File: src/rtl/eb3_tx_pkg.sv
// eb3_tx_pkg: shared state encoding and default sizing for the tx_feeder frame buffer
package eb3_tx_pkg;
  typedef enum logic [1:0] {ST_IDLE, ST_PREAMBLE, ST_SEND, ST_FINISH} state_t;
  localparam int DEF_DEPTH = 64;
  localparam int DEF_PREAMBLE = 16;
endpackage

File: src/rtl/tx_feeder_ram.sv
// tx_feeder_ram: DEPTH x 8 frame store, synchronous write port and asynchronous read port
module tx_feeder_ram #(
  parameter int DEPTH = 64,
  parameter int AW = $clog2(DEPTH)
) (
  input  logic          clk,
  input  logic          we,
  input  logic [AW-1:0] waddr,
  input  logic [7:0]    wdata,
  input  logic [AW-1:0] raddr,
  output logic [7:0]    rdata
);
  logic [7:0] mem [DEPTH];
  always_ff @(posedge clk)
    if (we) mem[waddr] <= wdata;
  assign rdata = mem[raddr];
endmodule

File: src/rtl/tx_feeder.sv
// tx_feeder: buffers one host frame and feeds it bytewise to a transmitter; define TX_FEEDER_RESEND_EN to allow replaying the last frame
module tx_feeder import eb3_tx_pkg::*; #(
  parameter int DEPTH = DEF_DEPTH,
  parameter int PREAMBLE = DEF_PREAMBLE
) (
  input  logic       clk,
  input  logic       reset,
  input  logic [7:0] wr_data,
  input  logic       wr_en,
  output logic       wr_full,
  input  logic       send,
  input  logic       abort,
  input  logic       resend,
  output logic       busy,
  output logic       done,
  output logic       aborted,
  output logic       flag_fill,
  output logic [7:0] data,
  output logic       data_available,
  input  logic       data_consumed,
  output logic       eop
);
  localparam int PW = $clog2(DEPTH);
  localparam int CW = PW + 1;
  state_t state, state_nx;
  logic [PW-1:0] wr_ptr, rd_ptr, rd_addr;
  logic [CW-1:0] count;
  logic [7:0] pcnt, rd_data;
  logic go, wr_ok, last, take_abort, consume, restart;
`ifdef TX_FEEDER_RESEND_EN
  logic fresh;
  assign go = state == ST_IDLE && count != '0 && (send || resend);
  assign restart = fresh;
  // a finished frame stays replayable until the host starts writing a new one
  always_ff @(posedge clk)
    fresh <= reset ? 1'b0 : state == ST_FINISH ? 1'b1 : wr_ok ? 1'b0 : fresh;
`else
  logic unused_resend;
  assign unused_resend = resend;
  assign go = state == ST_IDLE && count != '0 && send;
  assign restart = 1'b0;
`endif
  assign wr_full = (count == CW'(DEPTH) && !restart) || state != ST_IDLE;
  assign wr_ok = wr_en && !wr_full;
  assign last = {1'b0, rd_ptr} == count - CW'(1);
  assign take_abort = abort && (state == ST_PREAMBLE || state == ST_SEND);
  assign consume = data_consumed && state == ST_SEND && !take_abort;
  assign rd_addr = state == ST_SEND ? rd_ptr + PW'(1) : rd_ptr;
  assign busy = state != ST_IDLE;
  assign done = state == ST_FINISH;
  assign flag_fill = state == ST_PREAMBLE;
  assign data_available = state == ST_SEND;
  assign eop = state == ST_SEND && last;
  tx_feeder_ram #(.DEPTH(DEPTH)) u_ram (
    .clk(clk),
    .we(wr_ok),
    .waddr(restart ? '0 : wr_ptr),
    .wdata(wr_data),
    .raddr(rd_addr),
    .rdata(rd_data)
  );
  always_comb
    state_nx = take_abort ? ST_IDLE :
      state == ST_IDLE ? (go ? ST_PREAMBLE : ST_IDLE) :
      state == ST_PREAMBLE ? (pcnt == 8'd1 ? ST_SEND : ST_PREAMBLE) :
      state == ST_SEND ? (consume && last ? ST_FINISH : ST_SEND) : ST_IDLE;
  always_ff @(posedge clk)
    if (reset) begin
      state <= ST_IDLE;
      count <= '0;
      wr_ptr <= '0;
      rd_ptr <= '0;
      pcnt <= '0;
      data <= '0;
      aborted <= 1'b0;
    end else begin
      state <= state_nx;
      aborted <= take_abort;
      if (take_abort) begin
        count <= '0;
        wr_ptr <= '0;
        rd_ptr <= '0;
      end else begin
        if (wr_ok) begin
          count <= restart ? CW'(1) : count + CW'(1);
          wr_ptr <= restart ? PW'(1) : wr_ptr + PW'(1);
        end
        if (go) begin
          rd_ptr <= '0;
          pcnt <= 8'(PREAMBLE);
        end
        if (state == ST_PREAMBLE) begin
          pcnt <= pcnt - 8'd1;
          if (pcnt == 8'd1) data <= rd_data;
        end
        if (consume && !last) begin
          rd_ptr <= rd_ptr + PW'(1);
          data <= rd_data;
        end
        if (state == ST_FINISH) begin
          rd_ptr <= '0;
`ifndef TX_FEEDER_RESEND_EN
          count <= '0;
          wr_ptr <= '0;
`endif
        end
      end
    end
endmodule

File: config.mk
export PLATFORM = asap7
export DESIGN_NAME = tx_feeder
export DESIGN_NICKNAME = d
export VERILOG_FILES = /design/src/rtl/eb3_tx_pkg.sv /design/src/rtl/tx_feeder_ram.sv /design/src/rtl/tx_feeder.sv
export SDC_FILE = /design/constraint.sdc
export NUM_CORES = 1
export LEC_CHECK = 0
export BUFFER_PORTS_ARGS = -buffer_cell BUFx2_ASAP7_75t_R
export CORE_UTILIZATION = 65
export CORNER = BC
export CTS_CLUSTER_SIZE = 14
export DETAILED_ROUTE_END_ITERATION = 10
export PLACE_DENSITY = 0.84
export REMOVE_ABC_BUFFERS = 1
export SYNTH_ARGS = -nofsm -noshare
export SYNTH_HDL_FRONTEND = slang
export SYNTH_SLANG_ARGS = --single-unit
File: constraint.sdc
# times in ps, capacitances in fF
create_clock -name clk -period 572 [get_ports clk]
set_input_delay 28.6 -clock clk [delete_from_list [all_inputs] [get_ports clk]]
set_output_delay 28.6 -clock clk [all_outputs]
set_load 2 [all_outputs]
==> results of run 1 <==
final cells by class:
type                    count  area [sq um]
clock inverters             3        0.4374
clock buffers              45         13.71
fillers                  2740         195.6
well taps                 178         5.190
multi-input cells        2054         196.9
repair buffers             69         6.138
flip-flops and latches    550         160.4
inverters                  38         1.720
tightest hold or removal path, cell delays in order:
cell and delay [ps]:
BUFx2_ASAP7_75t_R 10, INVx1_ASAP7_75t_R 8, NOR2x2_ASAP7_75t_R 15, AOI21x1_ASAP7_75t_R 11
OA21x2_ASAP7_75t_R 17
cell families (layout without fill, tap and decap cells):
| kind of cell | count (synthesis) | count (layout) |
|---|---|---|
| AO/OA/AOI/OAI | 972 | 972 |
| buffers and inverters | 330 | 155 |
| XOR/XNOR | 20 | 20 |
| flip-flops | 550 | 550 |
| AND/OR/NAND/NOR | 1062 | 1062 |
synth_stat cells (all sizes together):
library cell	number
OR3	52
OA31	3
AOI221	2
AND3	260
AO33	2
AND2	92
NAND2	320
OA21	315
NOR3	3
OAI21	10
AND4	21
BUF	292
NAND3	2
OR2	12
DFFHQN	550
NOR2	272
AOI21	13
XNOR2	19
AO21	450
AO32	32
OA33	10
AO31	4
INV	38
OR5	2
AO22	6
OA211	67
AND5	2
OA22	9
AO221	38
OA221	2
AOI211	2
XOR2	1
OAI22	7
OR4	24
layer usage:
layer | routed length, um | GRT usage [%]
M2 | 2885 | 34.61
M6 | 4 | 0
M4 | 1260 | 3.690
M7 | 0 | 0
M5 | 205 | 2.652
M3 | 4251 | 30.80
flip-flops by register name, summed over array words and instances, names as in the netlist:
register / cells
data: 8
aborted: 1
pcnt: 8
wr_ptr: 6
count: 7
rd_ptr: 6
state: 2
u_ram.mem: 512
metrics by stage:
stage	total power, uW	cells
after floorplan	1831	2642
after global placement	1882	2876
after detailed placement	1885	2876
after CTS	3070	2937
after global routing	3123	2937
final	3073	2937
power by group:
part           internal (uW)  switching, uW  leakage (uW)  total, uW
sequential              1550           43.7        0.0703       1590
clock                    685            541        0.0142       1230
combinational            137            119         0.191        255
total                   2370            704         0.275       3070
how the worst max path moves through the flow:
stage / startpoint / end / slack (ps) / cells after the start
finish: state[0] / data[4] / 41 / 10
global route: state[0] / data[4] / 50 / 10
CTS: state[0] / data[7] / 133 / 10
detailed placement: state[0] / data[7] / 133 / 10
global placement: state[0] / data[7] / 143 / 10
floorplan: state[1] / data[1] / -787 / 9
==> metrics.yaml, run 1 <==
grt_start_max_net_pins: 127
cts_hold_buf: 13
gp_congestion: 0.6080
yosys.area_share.simple_pct: 24.80
synth_compound_gate_area_share_pct: 25.96
report.final.setup_viol: 0
placement.io_buffers: 28
worst_slew_pin_slew_ps: 322.8
hold_class: "in2reg"
place_worst_setup_slack_ps: 133.5
holdPathStages: 5
antenna_cells: 0
timing.critical_path.slowest_stage_cell: "NAND2x2_ASAP7_75t_R"
finClkSkew_ps: 8.935
iteration_count_of_the_initial_detailed_routing_pass: 4
timing.critical_path.required_ps: 644
synth.cell_area_sq_um: 381.2
post_synth_top_area_cell: "DFFHQNx1_ASAP7_75t_R"
synth.lib_cells_used.distinct: 46
drv_slew: 9
via_per_inst: 9.165
reg2reg_start: "state[0]"
crit_arrival_ps: 603
worst_skew_late_latency_ps: 75
fin_nets: 2773
dp_hpwl_um: 5133
synth_xor_area_share_pct: 0.8491
initial_utilization_pct: 65.72
yosys.area_share.adder_pct: 0
leakagePower_uw: 0.2750
fin_hold_ws_ps: 6.340
ctsResizeCount: 0
postCtsSetupBuffers: 0
sum_of_negative_setup_slack_ps: 0
worst-path-max-fanout: 126
grt_pass1_vias: 23274
num_io_pins: 30
numClockSinks: 550
synth_comb_area_leader: "compound AO/OA/AOI/OAI gates"
max_cap_violations: 0
worstPathCellList: "INVx4 > OR3x4 > NAND2x2 > BUFx24 > AND2x2 > AO21x1 > OA211x2 > OR3x1 > AOI221x1 > OA31x2"
most_used_cells_in_the_layout_excluding_fill_and_tap_cells: "550 x DFFHQNx1_ASAP7_75t_R, 449 x AO21x1_ASAP7_75t_R, 317 x NAND2x1_ASAP7_75t_R"
finish.instance_area_sq_um: 384.4
die_area_sq_um: 687.3
wl_um: 8606
drive_above_1_share_pct: 24.03
cp_num_buf_inv: 2
launch_instance_of_the_worst_min_delay_path: "wr_en"
clk_transition_reported_paths_ps: 12
critical_path.max_stage_delay_ps: 79
postRouteAntennaNets: 0
path_depth_of_the_worst_reg2reg_path: 10
route.detailed.drc: 0
worstHoldEndpoint: "wr_ptr[3]"
grt.total_usage_pct: 14.76
run_status: "finished, violations left"
core_region_area_sq_um: 580.0
drtIter0Drc: 725
layout_stage_area_growth_over_the_synthesis_result_pct: 0.8452
relative_slew_slack_pct: -0.8842
vias_after_detailed_routing: 26919
setup.worst_path.end_class: "flip-flop"
min_period_over_period_pct: 92.79
std_cell_rows: 89
die_height_um: 26.22
finalCriticalPeriod_ps: 530.8
grt_remaining_overflow: 0
place_area_sq_um: 369.3
fmax_ghz: 1.884
post-route-util_pct: 66.28
reg2reg_setup_slack_ps: 41
netlist_top_cells_area: "DFFHQNx1_ASAP7_75t_R 42%, AO21x1_ASAP7_75t_R 10%, OA21x2_ASAP7_75t_R 8.4%"
worst_case_clock_buffer_depth: 3
crit_family: "simple AND/OR/NAND/NOR gates"
tritoncts: "built"
synth.ff_latch_count: 550
critical_path.reg2reg.endpoint: "data[4]"
htree_levels: 2
irDropWorstVdd_v: 0.003257
die_x_um: 26.22
grt_setup_unrepaired: "no"
cts_inserted_buffers: 45
synth_cells: 2934
wire_length_of_the_first_global_routing_pass_um: 12860
finalHoldViolations: 0
startpoint_type: "flip-flop"
power-per-cell-area_mw_per_mm2: 7993
routed_wire_length_per_instance_um: 2.930
synth_sequential_area_ratio_pct: 42.07
yosys_warnings: 1
worstSetupPathType: "reg2reg"
root_buffer: "BUFx8_ASAP7_75t_R"
timing.final.ws_setup_ps: 41.22
postSynthAreaPerCell_sq_um: 0.1299
violated_checks: "slew limit"
layout_commonest_cell: "DFFHQNx1_ASAP7_75t_R"
yosys.area.top_type_share_pct: 42.07
Power figures use the tool's default switching activity.
==> inputs of run 2 (changes only) <==
--- a/config.mk
+++ b/config.mk
@@ -6,11 +6,12 @@
 export NUM_CORES = 1
 export LEC_CHECK = 0
 export BUFFER_PORTS_ARGS = -buffer_cell BUFx2_ASAP7_75t_R
-export CORE_UTILIZATION = 65
+export CAP_MARGIN = 5
+export CORE_UTILIZATION = 30
 export CORNER = BC
 export CTS_CLUSTER_SIZE = 14
 export DETAILED_ROUTE_END_ITERATION = 10
-export PLACE_DENSITY = 0.84
+export PLACE_DENSITY_LB_ADDON = 0.1
 export REMOVE_ABC_BUFFERS = 1
 export SYNTH_ARGS = -nofsm -noshare
 export SYNTH_HDL_FRONTEND = slang
==> metrics.yaml, run 2 (synthesis gave the netlist of run 1 again) <==
run_status: "finished, violations left"
violated_checks: "slew limit"
htree_levels: 2
min_period_over_period_pct: 89.38
sum_of_negative_setup_slack_ps: 0
fin_nets: 2784
std_cell_rows: 131
finalHoldViolations: 0
die_area_sq_mm: 0.001417
iteration_count_of_the_initial_detailed_routing_pass: 4
hold_class: "in2reg"
grt_remaining_overflow: 0
post-route-util_pct: 31.01
clk_transition_reported_paths_ps: 11
routed_wire_length_per_instance_um: 3.476
grt.total_usage_pct: 8.795
dr_wl_m3_um: 5066
finalCriticalPeriod_ps: 511.3
part_of_the_total_power_dissipated_in_the_clock_network_pct: 40.8
worst-path-max-fanout: 102
worstSetupPathType: "reg2reg"
vias_after_detailed_routing: 26640
max_cap_violations: 0
comb_power_share_pct: 8.4
postCtsSetupBuffers: 0
layout_stage_area_growth_over_the_synthesis_result_pct: 2.387
startpoint_type: "flip-flop"
die_height_um: 37.65
drive_above_1_share_pct: 24.36
route.detailed.drc: 0
place_area_sq_um: 374.1
ctsResizeCount: 0
fmax_ghz: 1.956
worst_slew_pin_slew_ps: 324.3
worst_case_clock_buffer_depth: 3
postRouteAntennaNets: 0
num_io_pins: 30
largest_registers: "u_ram.mem x512, data x8, pcnt x8"
area_occupied_by_registers_sq_um: 160.4
most_used_cells_in_the_layout_excluding_fill_and_tap_cells: "550 x DFFHQNx1_ASAP7_75t_R, 449 x AO21x1_ASAP7_75t_R, 317 x NAND2x1_ASAP7_75t_R"
irDropWorstVdd_v: 0.002669
finClkSkew_ps: 9.386
crit_arrival_ps: 575
drtIter0Drc: 556
wl_m4_um: 620
largest-register: "u_ram.mem"
worst_skew_late_latency_ps: 78
tritoncts: "built"
layout_commonest_cell: "DFFHQNx1_ASAP7_75t_R"
grt_pass1_vias: 23020
drv_slew: 10
gp_congestion: 0.5679
internal_power_uw: 2400
report.final.setup_viol: 0
wl_um: 10770
setup.worst_path.end_class: "flip-flop"
power-per-cell-area_mw_per_mm2: 8026
timing.critical_path.required_ps: 635
numClockSinks: 550
multi_input_comb_area_sq_um: 196.9
netSwitchingFraction_pct: 23.37
wl_m2_um: 4918
grt_start_max_net_pins: 103
dp_hpwl_um: 6439
core_region_area_sq_mm: 0.001259
root_buffer: "BUFx8_ASAP7_75t_R"
initial_utilization_pct: 30.29
die_x_um: 37.65
cts_inserted_buffers: 45
total_power_uw: 3133
power_frac_seq_pct: 50.8
cts_hold_buf: 22
via_per_inst: 8.596
leakagePower_uw: 0.2761
relative_slew_slack_pct: -1.350
largest_reg_flops: 512
top_layer_used: "M5"
grt_setup_unrepaired: "no"
number_of_fill_cells: 5579
net-switching-power_uw: 732.0
wire_length_of_the_first_global_routing_pass_um: 15230
finish.instance_area_sq_um: 390.3
placement.io_buffers: 28
place_worst_setup_slack_ps: 121.5
antenna_cells: 0
timing.final.ws_setup_ps: 60.74
==> run 2: metal layers <==
| metal | global-route usage [%] | up-vias |
|---|---|---|
| M1 | - | 9813 |
| M2 | 22.72 | 15457 |
| M3 | 17.46 | 1265 |
| M4 | 1.202 | 105 |
| M5 | 1.288 | 0 |
| M6 | 0 | 0 |
| M7 | 0 | - |
==> run 2: critical path: stages (launching register included) <==
cell	delay [ps]
DFFHQNx1_ASAP7_75t_R	64
INVx1_ASAP7_75t_R	30
AO21x2_ASAP7_75t_R	51
NAND2x2_ASAP7_75t_R	42
BUFx24_ASAP7_75t_R	38
AO221x1_ASAP7_75t_R	54
OA211x2_ASAP7_75t_R	28
OR3x1_ASAP7_75t_R	25
AND4x1_ASAP7_75t_R	17
OA21x2_ASAP7_75t_R	18
AOI221x1_ASAP7_75t_R	10
==> run 2: per-stage QoR <==
step | hold slack, ps | cells
after floorplan | 23.33 | 2642
after global placement | 41.90 | 3028
after detailed placement | 42.00 | 3028
after CTS | 2.695 | 3099
after global routing | 3.803 | 3099
final | 7.629 | 3099
==> run 2: power by group through the flow <==
stage / Combinational (uW) / Clock, uW / Sequential, uW
3_5_place_dp: 259 / 0 / 1640
2_1_floorplan: 199 / 0 / 1630
3_3_place_gp: 259 / 0 / 1640
4_1_cts: 265 / 1300 / 1590
6_report: 264 / 1280 / 1590
5_1_grt: 276 / 1350 / 1590
==> run 2: final cells by class <==
cell class / instances / share of cell area [%]
repair buffers: 80 / 1.830
flip-flops and latches: 550 / 41.09
inverters: 38 / 0.4408
multi-input cells: 2054 / 50.44
well taps: 328 / 2.451
clock buffers: 47 / 3.676
clock inverters: 2 / 0.07471
==> run 2: worst paths after layout <==
kind / start / to / slack, ps / depth (start not counted)
worst min-delay path: wr_data[5] / u_ram.mem[27][5] / 8 / 3
worst max register to register: state[1] / data[7] / 61 / 10
worst min register to register: data[2] / data[2] / 43 / 1
worst max-delay path: state[1] / data[7] / 61 / 10
==> inputs of run 3 (changes only) <==
--- a/config.mk
+++ b/config.mk
@@ -12,6 +12,7 @@
 export CTS_CLUSTER_SIZE = 14
 export DETAILED_ROUTE_END_ITERATION = 10
 export PLACE_DENSITY_LB_ADDON = 0.1
+export RECOVER_POWER = 50
 export REMOVE_ABC_BUFFERS = 1
 export SYNTH_ARGS = -nofsm -noshare
 export SYNTH_HDL_FRONTEND = slang
==> metrics.yaml, run 3 (synthesis gave the netlist of run 1 again) <==
die_x_um: 37.65
tritoncts: "built"
setup.worst_path.end_class: "flip-flop"
leakagePower_uw: 0.2758
most_used_cells_in_the_layout_excluding_fill_and_tap_cells: "550 x DFFHQNx1_ASAP7_75t_R, 449 x AO21x1_ASAP7_75t_R, 317 x NAND2x1_ASAP7_75t_R"
finish.instance_area_sq_um: 389.9
report.final.setup_viol: 0
die_height_um: 37.65
htree_levels: 2
postRouteAntennaNets: 0
run_status: "finished, violations left"
layout_stage_area_growth_over_the_synthesis_result_pct: 2.291
hold_class: "in2reg"
dr_wl_m3_um: 5068
gp_congestion: 0.5679
route.detailed.drc: 0
finalHoldViolations: 0
startpoint_type: "flip-flop"
dp_hpwl_um: 6439
clk_transition_reported_paths_ps: 11
min_period_over_period_pct: 89.75
cp_num_buf_inv: 2
initial_utilization_pct: 30.29
cts_inserted_buffers: 45
worst-path-max-fanout: 102
timing.critical_path.slowest_stage_cell: "DFFHQNx1_ASAP7_75t_R"
irDropWorstVdd_v: 0.002669
numClockSinks: 550
part_of_the_total_power_dissipated_in_the_clock_network_pct: 40.8
finClkSkew_ps: 9.004
antenna_cells: 0
grt_remaining_overflow: 0
worstSetupPathType: "reg2reg"
layout_commonest_cell: "DFFHQNx1_ASAP7_75t_R"
place_area_sq_um: 374.1
root_buffer: "BUFx8_ASAP7_75t_R"
net-switching-power_uw: 731.3
grt.total_usage_pct: 8.795
routed_wire_length_per_instance_um: 3.474
wl_m4_um: 609
wire_length_of_the_first_global_routing_pass_um: 15230
drive_above_1_share_pct: 24.14
timing.critical_path.required_ps: 643
largest-register: "u_ram.mem"
critical_path.max_stage_delay_ps: 62
largest_reg_flops: 512
violated_checks: "slew limit"
largest_registers: "u_ram.mem x512, data x8, pcnt x8"
ctsResizeCount: 0
via_per_inst: 8.592
worst_slew_pin_slew_ps: 329.5
wl_um: 10770
wl_m2_um: 4919
total_power_uw: 3131
core_region_area_sq_mm: 0.001259
grt_setup_unrepaired: "no"
std_cell_rows: 131
worst_case_clock_buffer_depth: 3
fmax_ghz: 1.948
crit_family: "simple AND/OR/NAND/NOR gates"
grt_pass1_vias: 23020
iteration_count_of_the_initial_detailed_routing_pass: 4
drtIter0Drc: 557
netSwitchingFraction_pct: 23.35
fin_hold_ws_ps: 7.724
worst_skew_late_latency_ps: 78
internal_power_uw: 2400
num_io_pins: 30
crit_arrival_ps: 585
power-per-cell-area_mw_per_mm2: 8030
vias_after_detailed_routing: 26626
power_frac_seq_pct: 50.8
max_cap_violations: 0
placement.io_buffers: 28
drv_slew: 14
comb_power_share_pct: 8.4
worstPathCellList: "INVx1 > OR3x4 > NAND2x2 > BUFx24 > AND2x2 > OR3x1 > AO32x1 > NOR3x1 > OR4x1 > AO31x2"
relative_slew_slack_pct: -2.983
die_area_sq_mm: 0.001417
grt_start_max_net_pins: 103
fin_nets: 2784
finalCriticalPeriod_ps: 513.4
-- run 3: changes by cell type in the layout (fill, tap and decap cells not counted) --
cell                before  now
INVx1_ASAP7_75t_R       36   37
AND3x2_ASAP7_75t_R       1    0
NOR2x1_ASAP7_75t_R     270  272
AND5x2_ASAP7_75t_R       1    0
OR3x2_ASAP7_75t_R        1    0
NOR2x2_ASAP7_75t_R       2    0
AND5x1_ASAP7_75t_R       1    2
AND3x1_ASAP7_75t_R     259  260
INVx4_ASAP7_75t_R        1    0
OR3x1_ASAP7_75t_R       50   51
-- run 3: layout make-up --
cell class | instances | area (sq um)
clock buffers | 47 | 14.35
clock inverters | 2 | 0.2916
fillers | 5584 | 868.7
inverters | 38 | 1.677
multi-input cells | 2054 | 196.5
flip-flops and latches | 550 | 160.4
well taps | 328 | 9.564
repair buffers | 80 | 7.144
-- run 3: power by group through the flow --
stage | clock [uW] | combinational, uW | sequential, uW
2_1_floorplan | 0 | 199 | 1630
3_3_place_gp | 0 | 259 | 1640
3_5_place_dp | 0 | 259 | 1640
4_1_cts | 1300 | 265 | 1590
5_1_grt | 1350 | 275 | 1590
6_report | 1280 | 263 | 1590
-- run 3: path summary, 6_finish.rpt --
| path | start | end | slack, ps | cells after the start |
|---|---|---|---|---|
| min reg2reg | data[2] | data[2] | 43 | 1 |
| min | wr_data[5] | u_ram.mem[27][5] | 8 | 3 |
| max | state[0] | data[6] | 59 | 10 |
| max reg2reg | state[0] | data[6] | 59 | 10 |
-- run 3: stage by stage --
stage / cells / util, % / TNS, ps / worst slack (ps)
floorplan: 2642 / - / -6137 / -786.7
detailed placement: 3028 / 29.72 / 0 / 121.5
CTS: 3099 / 31.01 / 0 / 110.7
global route: 3099 / 30.98 / 0 / 54.73
finish: 3099 / 30.98 / 0 / 58.63
global placement: 3028 / 29.72 / 0 / 123.4
-- run 3: routing by layer --
| metal | track usage [%] | vias to the layer above | part of all wire [%] |
|---|---|---|---|
| M1 | - | 9812 | - |
| M2 | 22.72 | 15457 | 46 |
| M3 | 17.46 | 1244 | 47 |
| M4 | 1.202 | 111 | 5.7 |
| M5 | 1.288 | 2 | 1.6 |
| M6 | 0 | 0 | 0 |
| M7 | 0 | - | 0 |
-- run 3: worst register-to-register path: cells and delay by family (launching register included) --
kind	cells	stage delay, ps
flip-flops	1	62
AO/OA/AOI/OAI	2	40
buffers and inverters	2	75
AND/OR/NAND/NOR	6	332
-- run 3: what timing repair did --
action | CTS | global route
setup endpoints to repair | 0 | 0
setup buffers | 0 | 0
endpoints found under the hold margin | 61 | 0
hold buffers | 22 | 0
